## src/rtl/ex_mem_buf.sv

```systemverilog
// ex_mem_buf: EX/MEM pipeline stage built as a 2-entry elastic (skid) buffer.
//
// EX hands instructions in with a valid/ready handshake. MEM takes them out
// with a second valid/ready handshake. The head entry (H) is always the older
// entry. The skid entry (S) holds the younger entry while MEM is back-pressuring.
// Both entries are exposed as forwarding taps, so ID/EX can bypass results
// that are still sitting in the buffer.
//
// Ports:
//   clk, rst           clock, asynchronous active-high reset
//   rdy                global run enable; low freezes all state
//   flush              synchronous clear of both entries (overrides rdy)
//   in_valid/in_ready  EX-side handshake
//   ex_* / *_i         incoming instruction fields
//   out_valid/out_ready MEM-side handshake
//   mem_* / *_o        head-entry fields, driven straight from flops
//   count              occupancy, 0..2
//   fwd0_* / fwd1_*    head / skid forwarding taps (combinational decode)
module ex_mem_buf #(
  parameter int DATA_W     = 32,
  parameter int REG_ADDR_W = 5,
  parameter int LEN_W      = 3
) (
  input  logic                  clk,
  input  logic                  rst,
  input  logic                  rdy,
  input  logic                  flush,
  input  logic                  in_valid,
  output logic                  in_ready,
  input  logic [REG_ADDR_W-1:0] ex_wd,
  input  logic                  ex_wreg,
  input  logic [DATA_W-1:0]     ex_wdata,
  input  logic                  load_i,
  input  logic                  store_i,
  input  logic [DATA_W-1:0]     mem_addr_i,
  input  logic [DATA_W-1:0]     mem_write_data_i,
  input  logic [LEN_W-1:0]      mem_length_i,
  input  logic                  mem_signed_i,
  output logic                  out_valid,
  input  logic                  out_ready,
  output logic [REG_ADDR_W-1:0] mem_wd,
  output logic                  mem_wreg,
  output logic [DATA_W-1:0]     mem_wdata,
  output logic                  load_o,
  output logic                  store_o,
  output logic [DATA_W-1:0]     mem_addr_o,
  output logic [DATA_W-1:0]     mem_write_data_o,
  output logic [LEN_W-1:0]      mem_length_o,
  output logic                  mem_signed_o,
  output logic [1:0]            count,
  output logic                  fwd0_valid,
  output logic [REG_ADDR_W-1:0] fwd0_wd,
  output logic [DATA_W-1:0]     fwd0_data,
  output logic                  fwd0_load,
  output logic                  fwd1_valid,
  output logic [REG_ADDR_W-1:0] fwd1_wd,
  output logic [DATA_W-1:0]     fwd1_data,
  output logic                  fwd1_load
);

  typedef struct packed {
    logic                  valid;
    logic [REG_ADDR_W-1:0] wd;
    logic                  wreg;
    logic [DATA_W-1:0]     wdata;
    logic                  load;
    logic                  store;
    logic [DATA_W-1:0]     addr;
    logic [DATA_W-1:0]     wr_data;
    logic [LEN_W-1:0]      len;
    logic                  sgn;
  } entry_t;

  entry_t h_q;
  entry_t s_q;
  entry_t in_e;
  logic   acc;
  logic   deq;

  assign in_ready = rdy && (count < 2'd2);
  assign acc      = in_valid && in_ready;
  assign deq      = h_q.valid && out_ready && rdy;

  always_comb begin
    in_e         = '0;
    in_e.valid   = 1'b1;
    in_e.wd      = ex_wd;
    in_e.wreg    = ex_wreg;
    in_e.wdata   = ex_wdata;
    in_e.load    = load_i;
    in_e.store   = store_i;
    in_e.addr    = mem_addr_i;
    in_e.wr_data = mem_write_data_i;
    in_e.len     = mem_length_i;
    in_e.sgn     = mem_signed_i;
  end

  // Emptied entries are zeroed so a bubble never presents a write or memory op.
  always_ff @(posedge clk or posedge rst) begin
    if (rst) begin
      h_q   <= '0;
      s_q   <= '0;
      count <= '0;
    end else if (flush) begin
      h_q   <= '0;
      s_q   <= '0;
      count <= '0;
    end else if (rdy) begin
      case (count)
        2'd0: begin
          if (acc) begin
            h_q   <= in_e;
            count <= 2'd1;
          end
        end
        2'd1: begin
          if (acc && deq) begin
            h_q <= in_e;
          end else if (acc) begin
            s_q   <= in_e;
            count <= 2'd2;
          end else if (deq) begin
            h_q   <= '0;
            count <= 2'd0;
          end
        end
        2'd2: begin
          if (deq) begin
            h_q   <= s_q;
            s_q   <= '0;
            count <= 2'd1;
          end
        end
        default: begin
          h_q   <= '0;
          s_q   <= '0;
          count <= '0;
        end
      endcase
    end
  end

  assign out_valid        = h_q.valid;
  assign mem_wd           = h_q.wd;
  assign mem_wreg         = h_q.wreg;
  assign mem_wdata        = h_q.wdata;
  assign load_o           = h_q.load;
  assign store_o          = h_q.store;
  assign mem_addr_o       = h_q.addr;
  assign mem_write_data_o = h_q.wr_data;
  assign mem_length_o     = h_q.len;
  assign mem_signed_o     = h_q.sgn;

  // fwd1 (skid) is the younger entry; the consumer gives it precedence on a match.
  assign fwd0_valid = h_q.valid && h_q.wreg && (h_q.wd != '0);
  assign fwd0_wd    = h_q.wd;
  assign fwd0_data  = h_q.wdata;
  assign fwd0_load  = h_q.valid && h_q.load;
  assign fwd1_valid = s_q.valid && s_q.wreg && (s_q.wd != '0);
  assign fwd1_wd    = s_q.wd;
  assign fwd1_data  = s_q.wdata;
  assign fwd1_load  = s_q.valid && s_q.load;

endmodule

```

## config.mk

```make
export PLATFORM = asap7
export DESIGN_NAME = ex_mem_buf
export DESIGN_NICKNAME = d
export VERILOG_FILES = /design/src/rtl/ex_mem_buf.sv
export SDC_FILE = /design/constraint.sdc
export NUM_CORES = 1
export LEC_CHECK = 0
export BUFFER_PORTS_ARGS = -buffer_cell BUFx2_ASAP7_75t_R
export CELL_PAD_IN_SITES_DETAIL_PLACEMENT = 0
export CELL_PAD_IN_SITES_GLOBAL_PLACEMENT = 2
export CORE_MARGIN = 1.2
export CORE_UTILIZATION = 33
export CORNER = TC
export DETAILED_ROUTE_END_ITERATION = 8
export MAX_ROUTING_LAYER = M5
export PLACE_DENSITY_LB_ADDON = 0.1
export SLEW_MARGIN = 20
export SYNTH_ARGS = -nofsm -noshare
export SYNTH_HDL_FRONTEND = slang
export SYNTH_SLANG_ARGS = --single-unit
```

## constraint.sdc

```tcl
# times in ps, capacitances in fF
create_clock -name clk -period 690 [get_ports clk]
set_input_delay 69 -clock clk [delete_from_list [all_inputs] [get_ports clk]]
set_output_delay 69 -clock clk [all_outputs]
set_load 1 [all_outputs]
```

## asap7_excerpts/config.mk

```make
# From asap7/config.mk (excerpt)
# The design's config.mk overrides what is set with ?=.
export DONT_USE_CELLS          = *x1p*_ASAP7* *xp*_ASAP7*
export DONT_USE_CELLS          += SDF* ICG*
export IO_PLACER_H             ?= M4
export IO_PLACER_V             ?= M5
export PLACE_DENSITY ?= 0.60
export MIN_ROUTING_LAYER       ?= M2
export MIN_CLK_ROUTING_LAYER   ?= M4
export MAX_ROUTING_LAYER       ?= M7
```

## asap7_excerpts/tech.lef

```lef
# From asap7/lef/asap7_tech_1x_201209.lef (excerpt)
LAYER M2
  TYPE ROUTING ;
  DIRECTION HORIZONTAL ;
  WIDTH 0.018 ;
  PITCH 0.045 0.036 ;
END M2
LAYER M3
  TYPE ROUTING ;
  DIRECTION VERTICAL ;
  PITCH 0.036 ;
  WIDTH 0.018 ;
END M3
LAYER M4
  TYPE ROUTING ;
  DIRECTION HORIZONTAL ;
  PITCH 0.048 ;
  WIDTH 0.024 ;
END M4
LAYER M5
  TYPE ROUTING ;
  DIRECTION VERTICAL ;
  PITCH 0.048 ;
  WIDTH 0.024 ;
END M5
LAYER M6
  TYPE ROUTING ;
  DIRECTION HORIZONTAL ;
  PITCH 0.064 ;
  WIDTH 0.032 ;
END M6
LAYER M7
  TYPE ROUTING ;
  DIRECTION VERTICAL ;
  PITCH 0.064 ;
  WIDTH 0.032 ;
  TYPE ROUTING ;
  DIRECTION VERTICAL ;
END M7
# From asap7/lef/asap7sc7p5t_28_R_1x_220121a.lef (excerpt)
SITE asap7sc7p5t
  CLASS CORE ;
  SIZE 0.054 BY 0.270 ;
END asap7sc7p5t
```

## asap7_excerpts/setRC.tcl

```tcl
# From asap7/setRC.tcl (excerpt)
# kohm/um and fF/um, for estimates until the routed wires are extracted.
set_layer_rc -layer M2 -resistance 4.62311E-02 -capacitance 1.84542E-01
set_layer_rc -layer M3 -resistance 3.63251E-02 -capacitance 1.53955E-01
set_layer_rc -layer M4 -resistance 2.03083E-02 -capacitance 1.89434E-01
set_layer_rc -layer M5 -resistance 1.93005E-02 -capacitance 1.71593E-01
set_layer_rc -layer M6 -resistance 1.18619E-02 -capacitance 1.76146E-01
set_layer_rc -layer M7 -resistance 1.25311E-02 -capacitance 1.47030E-01
set_wire_rc -signal -resistance 3.23151E-02 -capacitance 1.73323E-01
set_wire_rc -clock -resistance 5.13971E-02 -capacitance 1.44549E-01
```

## asap7_excerpts/cells.lib

```liberty
/* An excerpt, not the whole library; the values are those that the flow read. It holds, for a
   selection of cell families, the type with the most instances after synthesis (run 1). Some cells
   of the worst setup path after layout (run 1) are included. Delay tables are given for some arcs
   of that path, cut to the rows and columns near its slews and loads. Where several tables fit an
   arc's edges, the slowest sets its delay; tables that set no delay on this path are left out. The
   other tables are samples, cut to their first index points. All files have the units and
   conditions of the first. Everything else is left out. */
/* asap7/lib/NLDM/asap7sc7p5t_AO_RVT_TT_nldm_211120.lib.gz */
library (asap7sc7p5t_AO_RVT_TT_nldm_211120) {
  delay_model : table_lookup;
  capacitive_load_unit (1,ff);
  leakage_power_unit : "1pW";
  time_unit : "1ps";
  voltage_unit : "1V";
  input_threshold_pct_fall : 50;
  input_threshold_pct_rise : 50;
  nom_temperature : 25;
  nom_voltage : 0.7;
  output_threshold_pct_fall : 50;
  output_threshold_pct_rise : 50;
  slew_lower_threshold_pct_fall : 10;
  slew_lower_threshold_pct_rise : 10;
  slew_upper_threshold_pct_fall : 90;
  slew_upper_threshold_pct_rise : 90;
  operating_conditions (PVT_0P7V_25C) {
    process : 1;
    temperature : 25;
    voltage : 0.7;
  }
  lu_table_template (delay_template_7x7_x1) {
    variable_1 : input_net_transition;
    variable_2 : total_output_net_capacitance;
  }
  cell (AO32x2_ASAP7_75t_R) {
    area : 0.13122;
    pin (Y) {
      direction : output;
      function : "(A1 * A2 * A3) + (B1 * B2)";
      timing () {
        related_pin : "A2";
        timing_sense : positive_unate;
        timing_type : combinational;
        when : "(A1 * A3 * B1 * !B2)";
        cell_fall (delay_template_7x7_x1) {
          index_1 ("10, 20, 40");
          index_2 ("2.88, 5.76, 11.52, 23.04");
          values ( \
            "40.5098, 46.9345, 57.7288, 77.2989", \
            "43.1032, 49.5321, 60.3732, 79.9482", \
            "48.3089, 54.7448, 65.5327, 85.131" \
          );
        }
      }
    }
    pin (A1) {
      direction : input;
      capacitance : 0.508399;
      rise_capacitance : 0.503929;
      fall_capacitance : 0.508399;
    }
    pin (A2) {
      direction : input;
      capacitance : 0.416656;
      rise_capacitance : 0.416656;
      fall_capacitance : 0.413414;
    }
    pin (A3) {
      direction : input;
      capacitance : 0.463995;
      rise_capacitance : 0.463995;
      fall_capacitance : 0.460589;
    }
    pin (B1) {
      direction : input;
      capacitance : 0.444464;
      rise_capacitance : 0.444464;
      fall_capacitance : 0.444424;
    }
    pin (B2) {
      direction : input;
      capacitance : 0.401344;
      rise_capacitance : 0.401344;
      fall_capacitance : 0.396223;
    }
  }
}
/* asap7/lib/NLDM/asap7sc7p5t_INVBUF_RVT_TT_nldm_220122.lib.gz */
library (asap7sc7p5t_INVBUF_RVT_TT_nldm_211120) {
  lu_table_template (delay_template_7x7_x1) {
    variable_1 : input_net_transition;
    variable_2 : total_output_net_capacitance;
  }
  cell (BUFx10_ASAP7_75t_R) {
    area : 0.20412;
    pin (Y) {
      direction : output;
      function : "A";
      timing () {
        related_pin : "A";
        timing_sense : positive_unate;
        timing_type : combinational;
        cell_fall (delay_template_7x7_x1) {
          index_1 ("20, 40, 80, 160");
          index_2 ("92.16, 184.32");
          values ( \
            "59.3371, 90.3602", \
            "66.3514, 97.2964", \
            "77.7196, 108.656", \
            "93.6286, 124.613" \
          );
        }
      }
    }
    pin (A) {
      direction : input;
      capacitance : 1.20694;
      rise_capacitance : 1.20694;
      fall_capacitance : 1.20673;
    }
  }
  cell (BUFx2_ASAP7_75t_R) {
    area : 0.0729;
    leakage_power () {
      value : 136.426;
    }
    pin (Y) {
      direction : output;
      function : "A";
    }
    pin (A) {
      direction : input;
      capacitance : 0.534279;
      rise_capacitance : 0.534279;
      fall_capacitance : 0.53423;
    }
  }
  cell (INVx1_ASAP7_75t_R) {
    area : 0.04374;
    leakage_power () {
      value : 51.1588;
    }
    pin (Y) {
      direction : output;
      function : "!A";
    }
    pin (A) {
      direction : input;
      capacitance : 0.619928;
      rise_capacitance : 0.619928;
      fall_capacitance : 0.619647;
    }
  }
}
/* asap7/lib/NLDM/asap7sc7p5t_OA_RVT_TT_nldm_211120.lib.gz */
library (asap7sc7p5t_OA_RVT_TT_nldm_211120) {
  power_lut_template (power_template_7x7_x1) {
    variable_1 : input_transition_time;
    variable_2 : total_output_net_capacitance;
  }
  cell (OA21x2_ASAP7_75t_R) {
    area : 0.10206;
    leakage_power () {
      value : 177.822;
    }
    pin (Y) {
      direction : output;
      function : "(A1 * B) + (A2 * B)";
      internal_power () {
        related_pin : "B";
        when : "(!A1 * A2)";
        rise_power (power_template_7x7_x1) {
          index_1 ("5, 10, 20");
          index_2 ("1.44, 2.88, 5.76");
          values ( \
            "0.171632, 0.179926, 0.188341", \
            "0.167973, 0.176017, 0.184647", \
            "0.163838, 0.167562, 0.176935" \
          );
        }
      }
    }
    pin (A1) {
      direction : input;
      capacitance : 0.554684;
      rise_capacitance : 0.547145;
      fall_capacitance : 0.554684;
    }
    pin (A2) {
      direction : input;
      capacitance : 0.584891;
      rise_capacitance : 0.583924;
      fall_capacitance : 0.584891;
    }
    pin (B) {
      direction : input;
      capacitance : 0.572654;
      rise_capacitance : 0.572654;
      fall_capacitance : 0.565111;
    }
  }
}
/* asap7/lib/NLDM/asap7sc7p5t_SEQ_RVT_TT_nldm_220123.lib */
library (asap7sc7p5t_SEQ_RVT_TT_nldm_220123) {
  lu_table_template (delay_template_7x7) {
    variable_1 : input_net_transition;
    variable_2 : total_output_net_capacitance;
  }
  power_lut_template (passive_power_template_7x1) {
    variable_1 : input_transition_time;
  }
  cell (DFFASRHQNx1_ASAP7_75t_R) {
    area : 0.37908;
    leakage_power () {
      value : 288.555;
    }
    pin (QN) {
      direction : output;
      function : "IQN";
      timing () {
        related_pin : "CLK";
        timing_sense : non_unate;
        timing_type : rising_edge;
        cell_fall (delay_template_7x7) {
          index_1 ("10, 20");
          index_2 ("11.52, 23.04");
          values ( \
            "103.994, 142.767", \
            "107.359, 146.133" \
          );
        }
      }
    }
    pin (CLK) {
      direction : input;
      capacitance : 0.462899;
      rise_capacitance : 0.462899;
      fall_capacitance : 0.461096;
      internal_power () {
        when : "(!D * !RESETN * !SETN * !QN)";
        rise_power (passive_power_template_7x1) {
          index_1 ("5, 10, 20");
          values ( \
            "0.267014, 0.264108, 0.259228" \
          );
        }
      }
    }
    pin (D) {
      direction : input;
      capacitance : 0.561679;
      rise_capacitance : 0.561679;
      fall_capacitance : 0.558755;
    }
    pin (RESETN) {
      direction : input;
      capacitance : 0.73979;
      rise_capacitance : 0.73979;
      fall_capacitance : 0.737324;
    }
    pin (SETN) {
      direction : input;
      capacitance : 1.07945;
      rise_capacitance : 1.07724;
      fall_capacitance : 1.07945;
    }
    ff (IQN,IQNN) {
      clear : "!SETN";
      clocked_on : "CLK";
      next_state : "!D";
      preset : "!RESETN";
    }
  }
}
/* asap7/lib/NLDM/asap7sc7p5t_SIMPLE_RVT_TT_nldm_211120.lib.gz */
library (asap7sc7p5t_SIMPLE_RVT_TT_nldm_211120) {
  lu_table_template (delay_template_7x7_x1) {
    variable_1 : input_net_transition;
    variable_2 : total_output_net_capacitance;
  }
  cell (NAND2x1_ASAP7_75t_R) {
    area : 0.08748;
    pin (Y) {
      direction : output;
      function : "(!A) + (!B)";
      timing () {
        related_pin : "B";
        timing_sense : negative_unate;
        timing_type : combinational;
        cell_rise (delay_template_7x7_x1) {
          index_1 ("80, 160, 320");
          index_2 ("0.72, 1.44");
          values ( \
            "24.1527, 30.6965", \
            "33.4962, 42.2914", \
            "47.5216, 58.9688" \
          );
        }
      }
    }
    pin (A) {
      direction : input;
      capacitance : 0.990183;
      rise_capacitance : 0.990183;
      fall_capacitance : 0.953971;
    }
    pin (B) {
      direction : input;
      capacitance : 0.990331;
      rise_capacitance : 0.988843;
      fall_capacitance : 0.990331;
    }
  }
  cell (OR4x1_ASAP7_75t_R) {
    area : 0.10206;
    pin (Y) {
      direction : output;
      function : "(A) + (B) + (C) + (D)";
      timing () {
        related_pin : "B";
        timing_sense : positive_unate;
        timing_type : combinational;
        cell_fall (delay_template_7x7_x1) {
          index_1 ("80, 160, 320");
          index_2 ("0.72, 1.44");
          values ( \
            "49.3899, 53.6617", \
            "60.6361, 65.0833", \
            "78.3083, 83.2131" \
          );
        }
      }
    }
    pin (A) {
      direction : input;
      capacitance : 0.596175;
      rise_capacitance : 0.596175;
      fall_capacitance : 0.592498;
    }
    pin (B) {
      direction : input;
      capacitance : 0.551855;
      rise_capacitance : 0.541074;
      fall_capacitance : 0.551855;
    }
    pin (C) {
      direction : input;
      capacitance : 0.547777;
      rise_capacitance : 0.537029;
      fall_capacitance : 0.547777;
    }
    pin (D) {
      direction : input;
      capacitance : 0.567232;
      rise_capacitance : 0.554792;
      fall_capacitance : 0.567232;
    }
  }
}
```

# Cells and area after synthesis (run 1), for the excerpt's cell types
# synth_cells_by_type
cell_type	n	area_um2
INVx1	224	9.798
DFFASRHQNx1	220	83.398
BUFx2	149	10.862
OA21x2	111	11.329
NAND2x1	110	9.623
OR4x1	1	0.102
types not in the excerpt (22)	494	53.523
all cells	1309	178.634

# Cell delays on the worst setup path of the routed design (run 1)
# With extracted wires. A load is pins plus wire; the timer also models wire resistance, so a delay can differ from the table's value at that load.
# layout_path_start
path_type	reg2reg
launch_clk_at_ps	82.1
# layout_arcs
cell_type	arc	edge_in_out	input_wire_delay_ps	input_transition_ps	load_cap_fF	cell_delay_ps	t_out_ps
DFFASRHQNx1	CLK->QN	rise->fall	0.0	15.3	12.41	107.1	189.3
BUFx6f	A->Y	fall->fall	2.7	104.2	37.07	46.2	238.1
OR4x1	B->Y	fall->fall	25.8	97.1	1.07	53.9	317.8
AO32x2	A2->Y	fall->fall	0.0	18.1	8.46	53.5	371.3
BUFx10	A->Y	fall->fall	1.0	40.3	97.11	41.1	413.4
NAND2x1	B->Y	fall->rise	78.9	249.1	0.70	41.0	533.3
OA21x2	B->Y	rise->rise	0.1	44.4	0.61	27.8	561.2
# layout_path_end
arrival_time_ps	561.3
t_required_ps	751.7
path_slack_ps	190.5

==> results of run 1 <==
==> per-layer routing <==
metal | vias up | share of wire, %
M3 | 738 | 45
M6 | 0 | 0
M4 | 187 | 7.5
M1 | 4838 | -
M5 | 0 | 4.6
M2 | 7784 | 43
M7 | - | 0
==> power by group through the flow <==
stage | Sequential (mW) | Combinational, mW | Clock, mW
after global routing | 0.335 | 0.262 | 0.323
after detailed placement | 0.338 | 0.248 | 0
final | 0.332 | 0.247 | 0.306
after CTS | 0.333 | 0.249 | 0.312
after floorplan | 0.334 | 0.183 | 0
after global placement | 0.339 | 0.247 | 0
==> per-stage QoR <==
stage / utilization [%] / hold WS (ps)
2_1_floorplan: - / 64.50
3_3_place_gp: 38.08 / 69.90
3_5_place_dp: 38.08 / 69.59
4_1_cts: 39.15 / 1.679
5_1_grt: 39.15 / 1.312
6_report: 39.15 / 5.318
==> worst max-delay path, delay by kind of cell, from the launching register on <==
kind / cells / cell delay (ps)
compound gates: 2 / 81
simple gates: 2 / 95
flops: 1 / 107
buf+inv: 2 / 87
==> sequential cells by signal (all words and copies together), names as in the netlist <==
signal	count
fwd1_wd	5
fwd0_data	32
mem_addr_o	32
count	2
out_valid	1
mem_write_data_o	32
mem_signed_o	1
s_q	72
mem_wreg	1
fwd0_wd	5
load_o	1
mem_length_o	3
fwd1_data	32
store_o	1
==> logic make-up after synthesis <==
kind of cell           after synthesis  share of synthesized area (%)
AO/OA/AOI/OAI                      441                          27.90
buffers and inverters              407                          13.55
flip-flops                         220                          46.69
other                                1                        0.02449
AND/OR/NAND/NOR                    240                          11.84
==> worst max path at each step <==
| stage | from | to | slack (ps) | cells past startpoint |
|---|---|---|---|---|
| floorplan | rst | count[0] | 16 | 1 |
| global placement | flush | out_valid | 269 | 7 |
| detailed placement | count[1] | fwd0_data[4] | 264 | 6 |
| CTS | count[1] | count[1] | 213 | 4 |
| global route | count[1] | count[1] | 193 | 4 |
| finish | count[1] | mem_write_data_o[28] | 190 | 6 |
==> final cells by class <==
type	count	area (um2)	area share, %
Multi-Input combinational cell	681	71.00	34.04
Sequential cell	220	83.40	39.98
Tap cell	170	4.957	2.376
Inverter	226	10.03	4.808
Timing Repair Buffer	316	23.93	11.47
Clock inverter	1	0.07290	0.03495
Clock buffer	24	5.599	2.684
Tie cell	220	9.623	4.613
==> cell usage after synthesis <==
cell type,instances
INVx1,224
AND4x1,2
INVx5,1
NAND2x1,110
OA22x2,1
OR2x2,1
AND5x1,2
OR3x1,4
BUFx3,22
BUFx6f,5
OA31x2,1
NOR2x1,3
OA21x2,111
AND3x1,5
DFFASRHQNx1,220
BUFx2,149
BUFx12f,1
AO22x2,100
NOR2x2,1
TIEHIx1,1
AND2x2,111
AO22x1,8
AOI211x1,1
AO21x1,110
BUFx4f,4
OR4x1,1
INVx2,1
AO32x1,109
==> summary.txt, run 1 <==
Routing
  • DR iter-0 viols: 234
  • DR WL M3: 2243 um
  • Drt first pass iters: 4
  • Total number of vias: 13547
  • Drt wl/cell: 2.697 um
  • Wire length on M2: between 2000 and 2500 um
  • Via density: 7.291
  • Post-route DRC: 0
  • Final WL: ~5000 um
  • Routed Antenna Nets: 0
  • M4 wire len: 378 um

Layout
  • Nets: between 1500 and 2000
  • Post-Layout Cell Count: ~1900
  • Diode count: 0
  • FILL cells: 2861
  • Area Overhead vs Synth: 16.78%
  • Most frequent cells in the layout: BUFx2 (307), INVx1 (222), DFFASRHQNx1 (220), TIEHIx1 (220)
  • Share of layout cells above drive strength 1: 39.81%
  • Commonest non-fill, non-tap cell in the layout: BUFx2
  • Design area: 208.6 um2

Critical path
  • Crit-path cells: BUFx6f -> OR4x1 -> AO32x2 -> BUFx10 -> NAND2x1 -> OA21x2
  • Worst r2r dst: mem_write_data_o[28]
  • Worst path max stage delay: 107 ps
  • Arrival time worst endpoint: 561 ps
  • R2R depth: 6
  • Critical-path top delay cell: DFFASRHQNx1
  • Max FO, Critical Path: 103
  • CP Class: reg2reg
  • Startpoint Class: flop
  • Worst setup EP type: flop
  • Critical Path RT: 752 ps
  • R2r setup slk: ~190 ps
  • R2r startpoint: count[1]

Pwr
  • Sequential share of power: approximately 38%
  • Internal power: a little under 600 uW
  • Sw Ratio: around a third
  • NetSw: 291.2 uW
  • Maximum vdd ir drop: about 0.0015 V
  • Pwr per Cell Area: 4241 nW/um2
  • Clock Power Share: roughly 35%
  • Pleak: 139.2 nW
  • Total power draw: 884.6 uW
  • Comb power frac: about 28%

Die
  • Die Wd: 25.67 um
  • Die area: 658.7 um2
  • Starting Density: between 30% and 40%
  • Core Area: approximately 530 um2
  • Die height: between 20 and 30 um
  • I/O pin count: 304
  • Row count: 85

Placed design
  • Placed Area: roughly 200 um2
  • Placed Cells: 1833
  • I/O Buffers: 303
  • Placement Setup Slack: 264.4 ps
  • Routability Congestion: 0.5732
  • DP HPWL: between 3000 and 4000 um

Worst hold path
  • Hold Crit Start: ex_wdata[13]
  • Class of the worst hold path: in2reg
  • Min-Delay Path Depth: 2
  • Hold EP: fwd1_data[13]

Yosys
  • Syn_area_per_cell: between 0.1 and 0.15 um2
  • Cells after Synth: 1309
  • Netlist cell types: 28
  • Share of Yosys cell area claimed by the top area cell type: 46.69%
  • Area leader, netlist: DFFASRHQNx1
  • Post-Syn Area: about 180 um2
  • Flops & latches, synth: 220
  • Synth Warn #: 1
  • Sequential share of the synthesized area: 46.69%
  • Largest cells by area after synthesis: DFFASRHQNx1 (47%), AO22x2 (8.2%), AO32x1 (7.1%)

Timing
  • Least-Margin Pin Slew: 258.0 ps
  • Max-slew headroom: 19.38%
  • Tcrit/Tclk final: 72.40%
  • Final hold vios: 0
  • Setup ws final: between 150 and 200 ps
  • Max Clock Freq: 2002 MHz
  • RSZ-0062 raised after global routing: no
  • Max-slew violation count: 0
  • Final setup TNS: 0 ps
  • Clk_skew: 6.511 ps
  • Post-route minimum period: roughly 500 ps
  • Final Setup Violations: 0

Clock network
  • CTS buffer count: 15
  • CTS tree: built
  • Htree depth: 1
  • Post-CTS Setup Bufs: 0
  • Post_cts resized: 0
  • Worst-path clk slew: 18 ps
  • Post-CTS Hold Buffers: 0
  • Clock Tree Buf Depth: 3
  • Clock Latency Late Sink: 84 ps
  • Clk sinks: 220
  • Clock Root Buffer: BUFx8

Global routing
  • M2 Usage GRT: 22.10%
  • GR Util M4: 2.259%
  • Vias in the first global route: 12274
  • M3 Use GR: 16.33%
  • First-pass GRT wire length: 7423 um
  • GRT Residual Overflow: 0
  • Tot GR Track Use: 11.48%
  • Largest net degree at the start of global routing: approximately 110
  • Global route hottest layer: M2

Status
  • Outcome: complete, no violations

Flow run
  • Max Cap Viol: 0
Note: power is estimated with default switching activity, not from simulation.
==> run 2: changes to the inputs <==
--- a/config.mk
+++ b/config.mk
@@ -9,7 +9,7 @@
 export CELL_PAD_IN_SITES_DETAIL_PLACEMENT = 0
 export CELL_PAD_IN_SITES_GLOBAL_PLACEMENT = 2
 export CORE_MARGIN = 1.2
-export CORE_UTILIZATION = 33
+export CORE_UTILIZATION = 36
 export CORNER = TC
 export DETAILED_ROUTE_END_ITERATION = 8
 export MAX_ROUTING_LAYER = M5
==> constraint.sdc (replaced) <==
# times in ps, capacitances in fF
create_clock -name clk -period 520 [get_ports clk]
set_input_delay 52 -clock clk [delete_from_list [all_inputs] [get_ports clk]]
set_output_delay 52 -clock clk [all_outputs]
set_load 1 [all_outputs]
==> run 2 against run 1 <==
Clock power is 27% higher; maximum frequency is 20% higher; sequential power increased by 33%; worst setup slack lost 87 ps; global-route usage rose by 0.86 points; cell count up 5.9%; design area rose by 4.1%; sequential cell count is the same; register-to-register slack got worse by 87 ps; critical endpoint is now mem_addr_o[1].
==> summary.txt, run 2 (synthesis results as in run 1) <==
Placed design
  • Routability Congestion: 0.5664 (-1.2%)
  • DP HPWL: 3005 um (-0.67%)
  • Placed Area: 203.2 um2 (+0.13%)
  • I/O Buffers: 303 (unchanged)

Critical path
  • R2r startpoint: out_valid
  • CP Buf/Inv Count: 1 (-1)
  • Worst r2r dst: mem_addr_o[1]
  • Startpoint Class: flop
  • Worst path top cell family by delay: compound AO/OA/AOI/OAI gates
  • Crit-path cells: OR3x1 -> AO32x2 -> BUFx10 -> NAND2x1 -> OA21x2
  • Worst setup EP type: flop
  • Critical Path RT: 580 ps (-172 ps)
  • R2R depth: 5 (-1)
  • Max FO, Critical Path: 60 (-42%)
  • CP Depth: 5 (-1)
  • CP Class: reg2reg
  • Worst path max stage delay: 94 ps (-13 ps)
  • Arrival time worst endpoint: 476 ps (-85 ps)
  • R2r setup slk: 104 ps (-87 ps)
  • Critical-path top delay cell: DFFASRHQNx1

Die
  • Row count: 81 (-4.7%)
  • Die Wd: 24.68 um (-3.9%)
  • Core Area: 485.4 um2 (-8.9%)
  • Starting Density: 36.80% (+3.3 points)
  • I/O pin count: 304 (unchanged)
  • Die area: 608.9 um2 (-7.6%)
  • Die height: 24.68 um (-3.9%)

Timing
  • Max-slew violation count: 0 (unchanged)
  • Final setup TNS: 0 ps (unchanged)
  • Least-Margin Pin Slew: 187.8 ps (-70.16 ps)
  • Max Clock Freq: 2402 MHz (+20%)
  • Final hold vios: 0 (unchanged)
  • Final Setup Violations: 0 (unchanged)
  • Max-slew headroom: 41.31% (+22 points)
  • Post-route minimum period: 416.3 ps (-83.25 ps)
  • Clk_skew: 6.155 ps (-0.3555 ps)
  • Tcrit/Tclk final: 80.05% (+7.7 points)
  • RSZ-0062 raised after global routing: no

Clock network
  • Clock Latency Late Sink: 82 ps (-3 ps)
  • CTS tree: built
  • Worst-path clk slew: 16 ps (-2 ps)
  • Htree depth: 1 (unchanged)
  • Clock Tree Buf Depth: 3 (unchanged)
  • Clock Root Buffer: BUFx8
  • Clk sinks: 220 (unchanged)
  • Post-CTS Setup Bufs: 0 (unchanged)
  • CTS buffer count: 15 (unchanged)

Layout
  • Most frequent cells in the layout: BUFx2 (419), INVx1 (222), DFFASRHQNx1 (220), TIEHIx1 (220)
  • Area Overhead vs Synth: 21.51%
  • Diode count: 0 (unchanged)
  • Max reg flops: 72 (unchanged)
  • Share of layout cells above drive strength 1: 43.71% (+3.9 points)
  • Largest Register: s_q
  • Design area: 217.1 um2 (+4.1%)
  • Commonest non-fill, non-tap cell in the layout: BUFx2
  • Nets: 1913 (+6.6%)

Pwr
  • Pleak: 147.5 nW (+5.9%)
  • Pwr per Cell Area: 5400 nW/um2 (+27%)
  • Maximum vdd ir drop: 0.002189 V (+47%)

Routing
  • DR iter-0 viols: 262 (+12%)
  • Post-route DRC: 0 (unchanged)
  • Via density: 7.167 (-1.7%)
  • Drt first pass iters: 4 (unchanged)
  • Routed Antenna Nets: 0 (unchanged)
  • Total number of vias: 14098 (+4.1%)
  • Final WL: 4973 um (-0.76%)
  • Drt wl/cell: 2.528 um (-6.3%)

Worst hold path
  • Hold EP: s_q[68]
  • Hold Crit Start: store_i
  • Class of the worst hold path: in2reg
  • Min-Delay Path Depth: 3 (+1)

Global routing
  • GRT Residual Overflow: 0 (unchanged)
  • First-pass GRT wire length: 7407 um (-0.22%)
  • Vias in the first global route: 12743 (+3.8%)
  • Tot GR Track Use: 12.34% (+0.86 points)
  • Largest net degree at the start of global routing: 112 (unchanged)

Flow run
  • Max Cap Viol: 0 (unchanged)

Status
  • Outcome: complete, no violations
run 2: cell count changes in the layout (fill, tap and decap cells not counted):
cell,previous run,this run
BUFx24,0,1
BUFx3,4,10
BUFx6f,6,7
BUFx10,5,2
INVx4,1,0
BUFx2,307,419
INVx6,0,1
run 2: where the power goes:
part	leakage, nW	internal, mW	switching (mW)	total [mW]
Clock	7.92	0.206	0.182	0.388
Combinational	105	0.173	0.171	0.344
Sequential	34.5	0.404	0.0364	0.440
run 2: stage by stage:
step | instances | power (mW) | setup WS, ps | utilization, % | hold WS, ps
final | 1967 | 1.172 | 103.7 | 44.72 | 7.617
after global routing | 1967 | 1.215 | 92.40 | 44.72 | 2.367
after CTS | 1965 | 1.180 | 132.7 | 44.62 | 2.960
after detailed placement | 1831 | 0.7778 | 140.8 | 41.86 | 69.75
after global placement | 1831 | 0.7774 | 143.9 | 41.86 | 69.79
after floorplan | 1528 | 0.6836 | 174.0 | - | 47.50
run 2: per-layer routing:
metal  track usage, %  routed length (um)  share of wire (%)  vias to the layer above
M6                  -                   0                  0                        0
M3              18.33                2286                 46                      810
M4              1.856                 354                7.1                      172
M7                  -                   0                  0                        -
M2              23.58                2119                 43                     8042
M1                  -                   -                  -                     5074
M5              2.672                 212                4.3                        0
run 2: repair_timing:
item	CTS	global route
gates resized for setup	0	0
hold buffers	111	1
endpoints found under the hold margin	129	2
run 2: worst max-delay path by stage:
stage	endpoint	start	slack, ps
floorplan	count[0]	rst	174
finish	mem_addr_o[1]	out_valid	104
detailed placement	fwd0_data[25]	out_valid	141
CTS	mem_addr_o[0]	out_valid	133
global route	mem_write_data_o[28]	out_valid	92
global placement	mem_write_data_o[21]	out_valid	144
run 2: area by class of cell:
cell class                      instances  area, um2
Inverter                              226      10.06
Fill cell                            2605      268.3
Timing Repair Buffer                  435      32.99
Clock inverter                          1    0.07290
Sequential cell                       220      83.40
Tap cell                              162      4.724
Clock buffer                           22      5.190
Multi-Input combinational cell        681      71.00
Tie cell                              220      9.623
run 2: tightest hold or removal path, stage by stage:
cell	delay, ps
BUFx2	15
BUFx2	19
AO22x2	19
==> run 3: changes to the inputs <==
--- a/config.mk
+++ b/config.mk
@@ -9,7 +9,7 @@
 export CELL_PAD_IN_SITES_DETAIL_PLACEMENT = 0
 export CELL_PAD_IN_SITES_GLOBAL_PLACEMENT = 2
 export CORE_MARGIN = 1.2
-export CORE_UTILIZATION = 36
+export CORE_UTILIZATION = 33
 export CORNER = TC
 export DETAILED_ROUTE_END_ITERATION = 8
 export MAX_ROUTING_LAYER = M5
==> constraint.sdc (replaced) <==
# times in ps, capacitances in fF
create_clock -name clk -period 375 [get_ports clk]
set_input_delay 37.5 -clock clk [delete_from_list [all_inputs] [get_ports clk]]
set_output_delay 37.5 -clock clk [all_outputs]
set_load 1 [all_outputs]
==> run 3 against run 2 <==
Power up 43%; via count is 3.4% higher; sequential cell count is the same; clock skew up 0.44 ps; wire length increased by 5.0%; sequential power rose by 38%; first-iteration DRC count is 5.3% higher; register-to-register slack worse by 83 ps; non-clock buffer count grew 113.
==> summary.txt, run 3 (synthesis results as in run 1) <==
Status
  • Outcome: complete, no violations

Critical path
  • Top cell by count, worst path: BUFx6f
  • Critical-path top delay cell: DFFASRHQNx1
  • R2R depth: 6 (+1)
  • CP Class: reg2out
  • Arrival time worst endpoint: 317 ps (-159 ps)
  • Startpoint Class: flop
  • Worst setup EP type: output port
  • Critical Path RT: 338 ps (-242 ps)
  • Crit-path cells: BUFx6f -> INVx3 -> BUFx6f -> BUFx2
  • Max FO, Critical Path: 63 (+5.0%)
  • Worst path max stage delay: 68 ps (-27 ps)

Layout
  • Share of layout cells above drive strength 1: 47.14% (+3.4 points)
  • Largest Register: s_q
  • Most frequent cells in the layout: BUFx2 (526), INVx1 (222), DFFASRHQNx1 (220), TIEHIx1 (220)
  • Max reg flops: 72 (unchanged)
  • Diode count: 0 (unchanged)
  • Commonest non-fill, non-tap cell in the layout: BUFx2
  • Area Overhead vs Synth: 26.67%
  • Nets: 2026 (+5.9%)

Pwr
  • Pwr per Cell Area: 7408 nW/um2 (+37%)
  • Total power draw: 1.676 mW (+43%)
  • Maximum vdd ir drop: 0.002859 V (+31%)
  • Pleak: 156.9 nW (+6.4%)

Routing
  • DR WL M3: 2400 um (+5.0%)
  • Total number of vias: 14573 (+3.4%)
  • Drt wl/cell: 2.498 um (-1.2%)
  • Routed Antenna Nets: 0 (unchanged)
  • DR iter-0 viols: 276 (+5.3%)
  • Post-route DRC: 0 (unchanged)
  • Final WL: 5221 um (+5.0%)
  • Wire length on M2: 2255 um (+6.4%)
  • Via density: 6.973 (-2.7%)
  • Drt first pass iters: 4 (unchanged)
  • M4 wire len: 371 um (+4.8%)

Placed design
  • DP HPWL: 3133 um (+4.2%)
  • Routability Congestion: 0.5694 (+0.53%)
  • I/O Buffers: 303 (unchanged)

Clock network
  • Clk sinks: 220 (unchanged)
  • Htree depth: 1 (unchanged)
  • CTS buffer count: 15 (unchanged)
  • Worst-path clk slew: 19 ps (+3 ps)
  • Clock Root Buffer: BUFx8
  • CTS tree: built
  • Clock Latency Late Sink: 85 ps (+3 ps)
  • Clock Tree Buf Depth: 3 (unchanged)

Timing
  • Post-route minimum period: around 350 ps
  • Max-slew headroom: 32.56% (-8.7 points)
  • Clk_skew: 6.593 ps (+0.4380 ps)
  • RSZ-0062 raised after global routing: no
  • Final Setup Violations: 0 (unchanged)
  • Max Clock Freq: 2817 MHz
  • Final hold vios: 0 (unchanged)
  • Final setup TNS: 0 ps (unchanged)
  • Max-slew violation count: 0 (unchanged)
  • Least-Margin Pin Slew: 215.8 ps (+27.98 ps)
  • Tcrit/Tclk final: a little over nine tenths

Flow run
  • Max Cap Viol: 0 (unchanged)

Die
  • Die area: 658.7 um2 (+8.2%)
  • Die height: 25.67 um (+4.0%)
  • Row count: 85 (+4.9%)
  • Die Wd: 25.67 um (+4.0%)
  • I/O pin count: 304 (unchanged)
  • Starting Density: 33.52% (-3.3 points)
  • Core Area: 532.9 um2 (+9.8%)

Global routing
  • Vias in the first global route: 13691 (+7.4%)
  • Largest net degree at the start of global routing: 109 (-2.7%)
  • First-pass GRT wire length: 7842 um (+5.9%)
  • GRT Residual Overflow: 0 (unchanged)
  • Tot GR Track Use: 12.00% (-0.34 points)

Worst hold path
  • Min-Delay Path Depth: 4 (+1)
  • Class of the worst hold path: in2reg
-- run 3: changes by cell type in the layout (fill, tap and decap cells not counted), sizes merged --
cell  delta
INV      +3
BUF    +112
-- run 3: through the flow --
step	hold WS, ps	instance area [um2]	std cells	worst slack (ps)	util, %
2_1_floorplan	33.00	188.2	1528	43.52	-
3_3_place_gp	60.68	204.2	1842	39.06	38.32
3_5_place_dp	61.10	204.2	1842	37.68	38.32
4_1_cts	2.654	226.2	2089	15.60	42.44
5_1_grt	3.557	226.3	2090	2.134	42.46
6_report	8.079	226.3	2090	20.05	42.46
-- run 3: area by class of cell --
| class | instances | area, um2 |
|---|---|---|
| clock buffers | 21 | 5.409 |
| clock inverters | 4 | 0.3208 |
| fillers | 2948 | 306.6 |
| inverters | 226 | 10.06 |
| multi-input cells | 681 | 71.06 |
| flip-flops and latches | 220 | 83.40 |
| well taps | 170 | 4.957 |
| tie cells | 220 | 9.623 |
| repair buffers | 548 | 41.45 |
-- run 3: where the power goes --
part | internal [mW] | switching, mW
sequential | 0.560 | 0.0491
combinational | 0.256 | 0.245
clock | 0.306 | 0.262
-- run 3: metal layers --
| metal | vias up | track usage (%) | share of wire (%) |
|---|---|---|---|
| M6 | 0 | - | 0 |
| M3 | 801 | 17.81 | 46 |
| M4 | 177 | 1.907 | 7.1 |
| M2 | 8293 | 23.04 | 43 |
| M5 | 0 | 2.401 | 3.7 |
| M7 | - | - | 0 |
| M1 | 5302 | - | - |
-- run 3: worst max-delay path: cells and delay by family (launching register included) --
family                 cells  cell delay, ps
buffers and inverters      4             152
DFF                        1              68
-- run 3: worst paths after layout --
path	from	to	slack, ps
setup / recovery	count[1]	count[1]	20
hold / removal	ex_wdata[14]	fwd1_data[14]	8
setup reg to reg	count[1]	fwd0_data[25]	20
hold reg to reg	fwd0_data[23]	fwd0_data[23]	70
max in group asynchronous	rst	fwd1_wd[4]	199
min in group asynchronous	rst	mem_length_o[0]	18
-- run 3: what timing repair did --
action                                  in CTS  in global routing
gates cloned                                 0                  0
resized for setup                            0                  1
hold buffers                               221                  1
endpoints found under the setup margin       1                  1
setup buffers                                1                  0
hold endpoints to repair                   267                  1
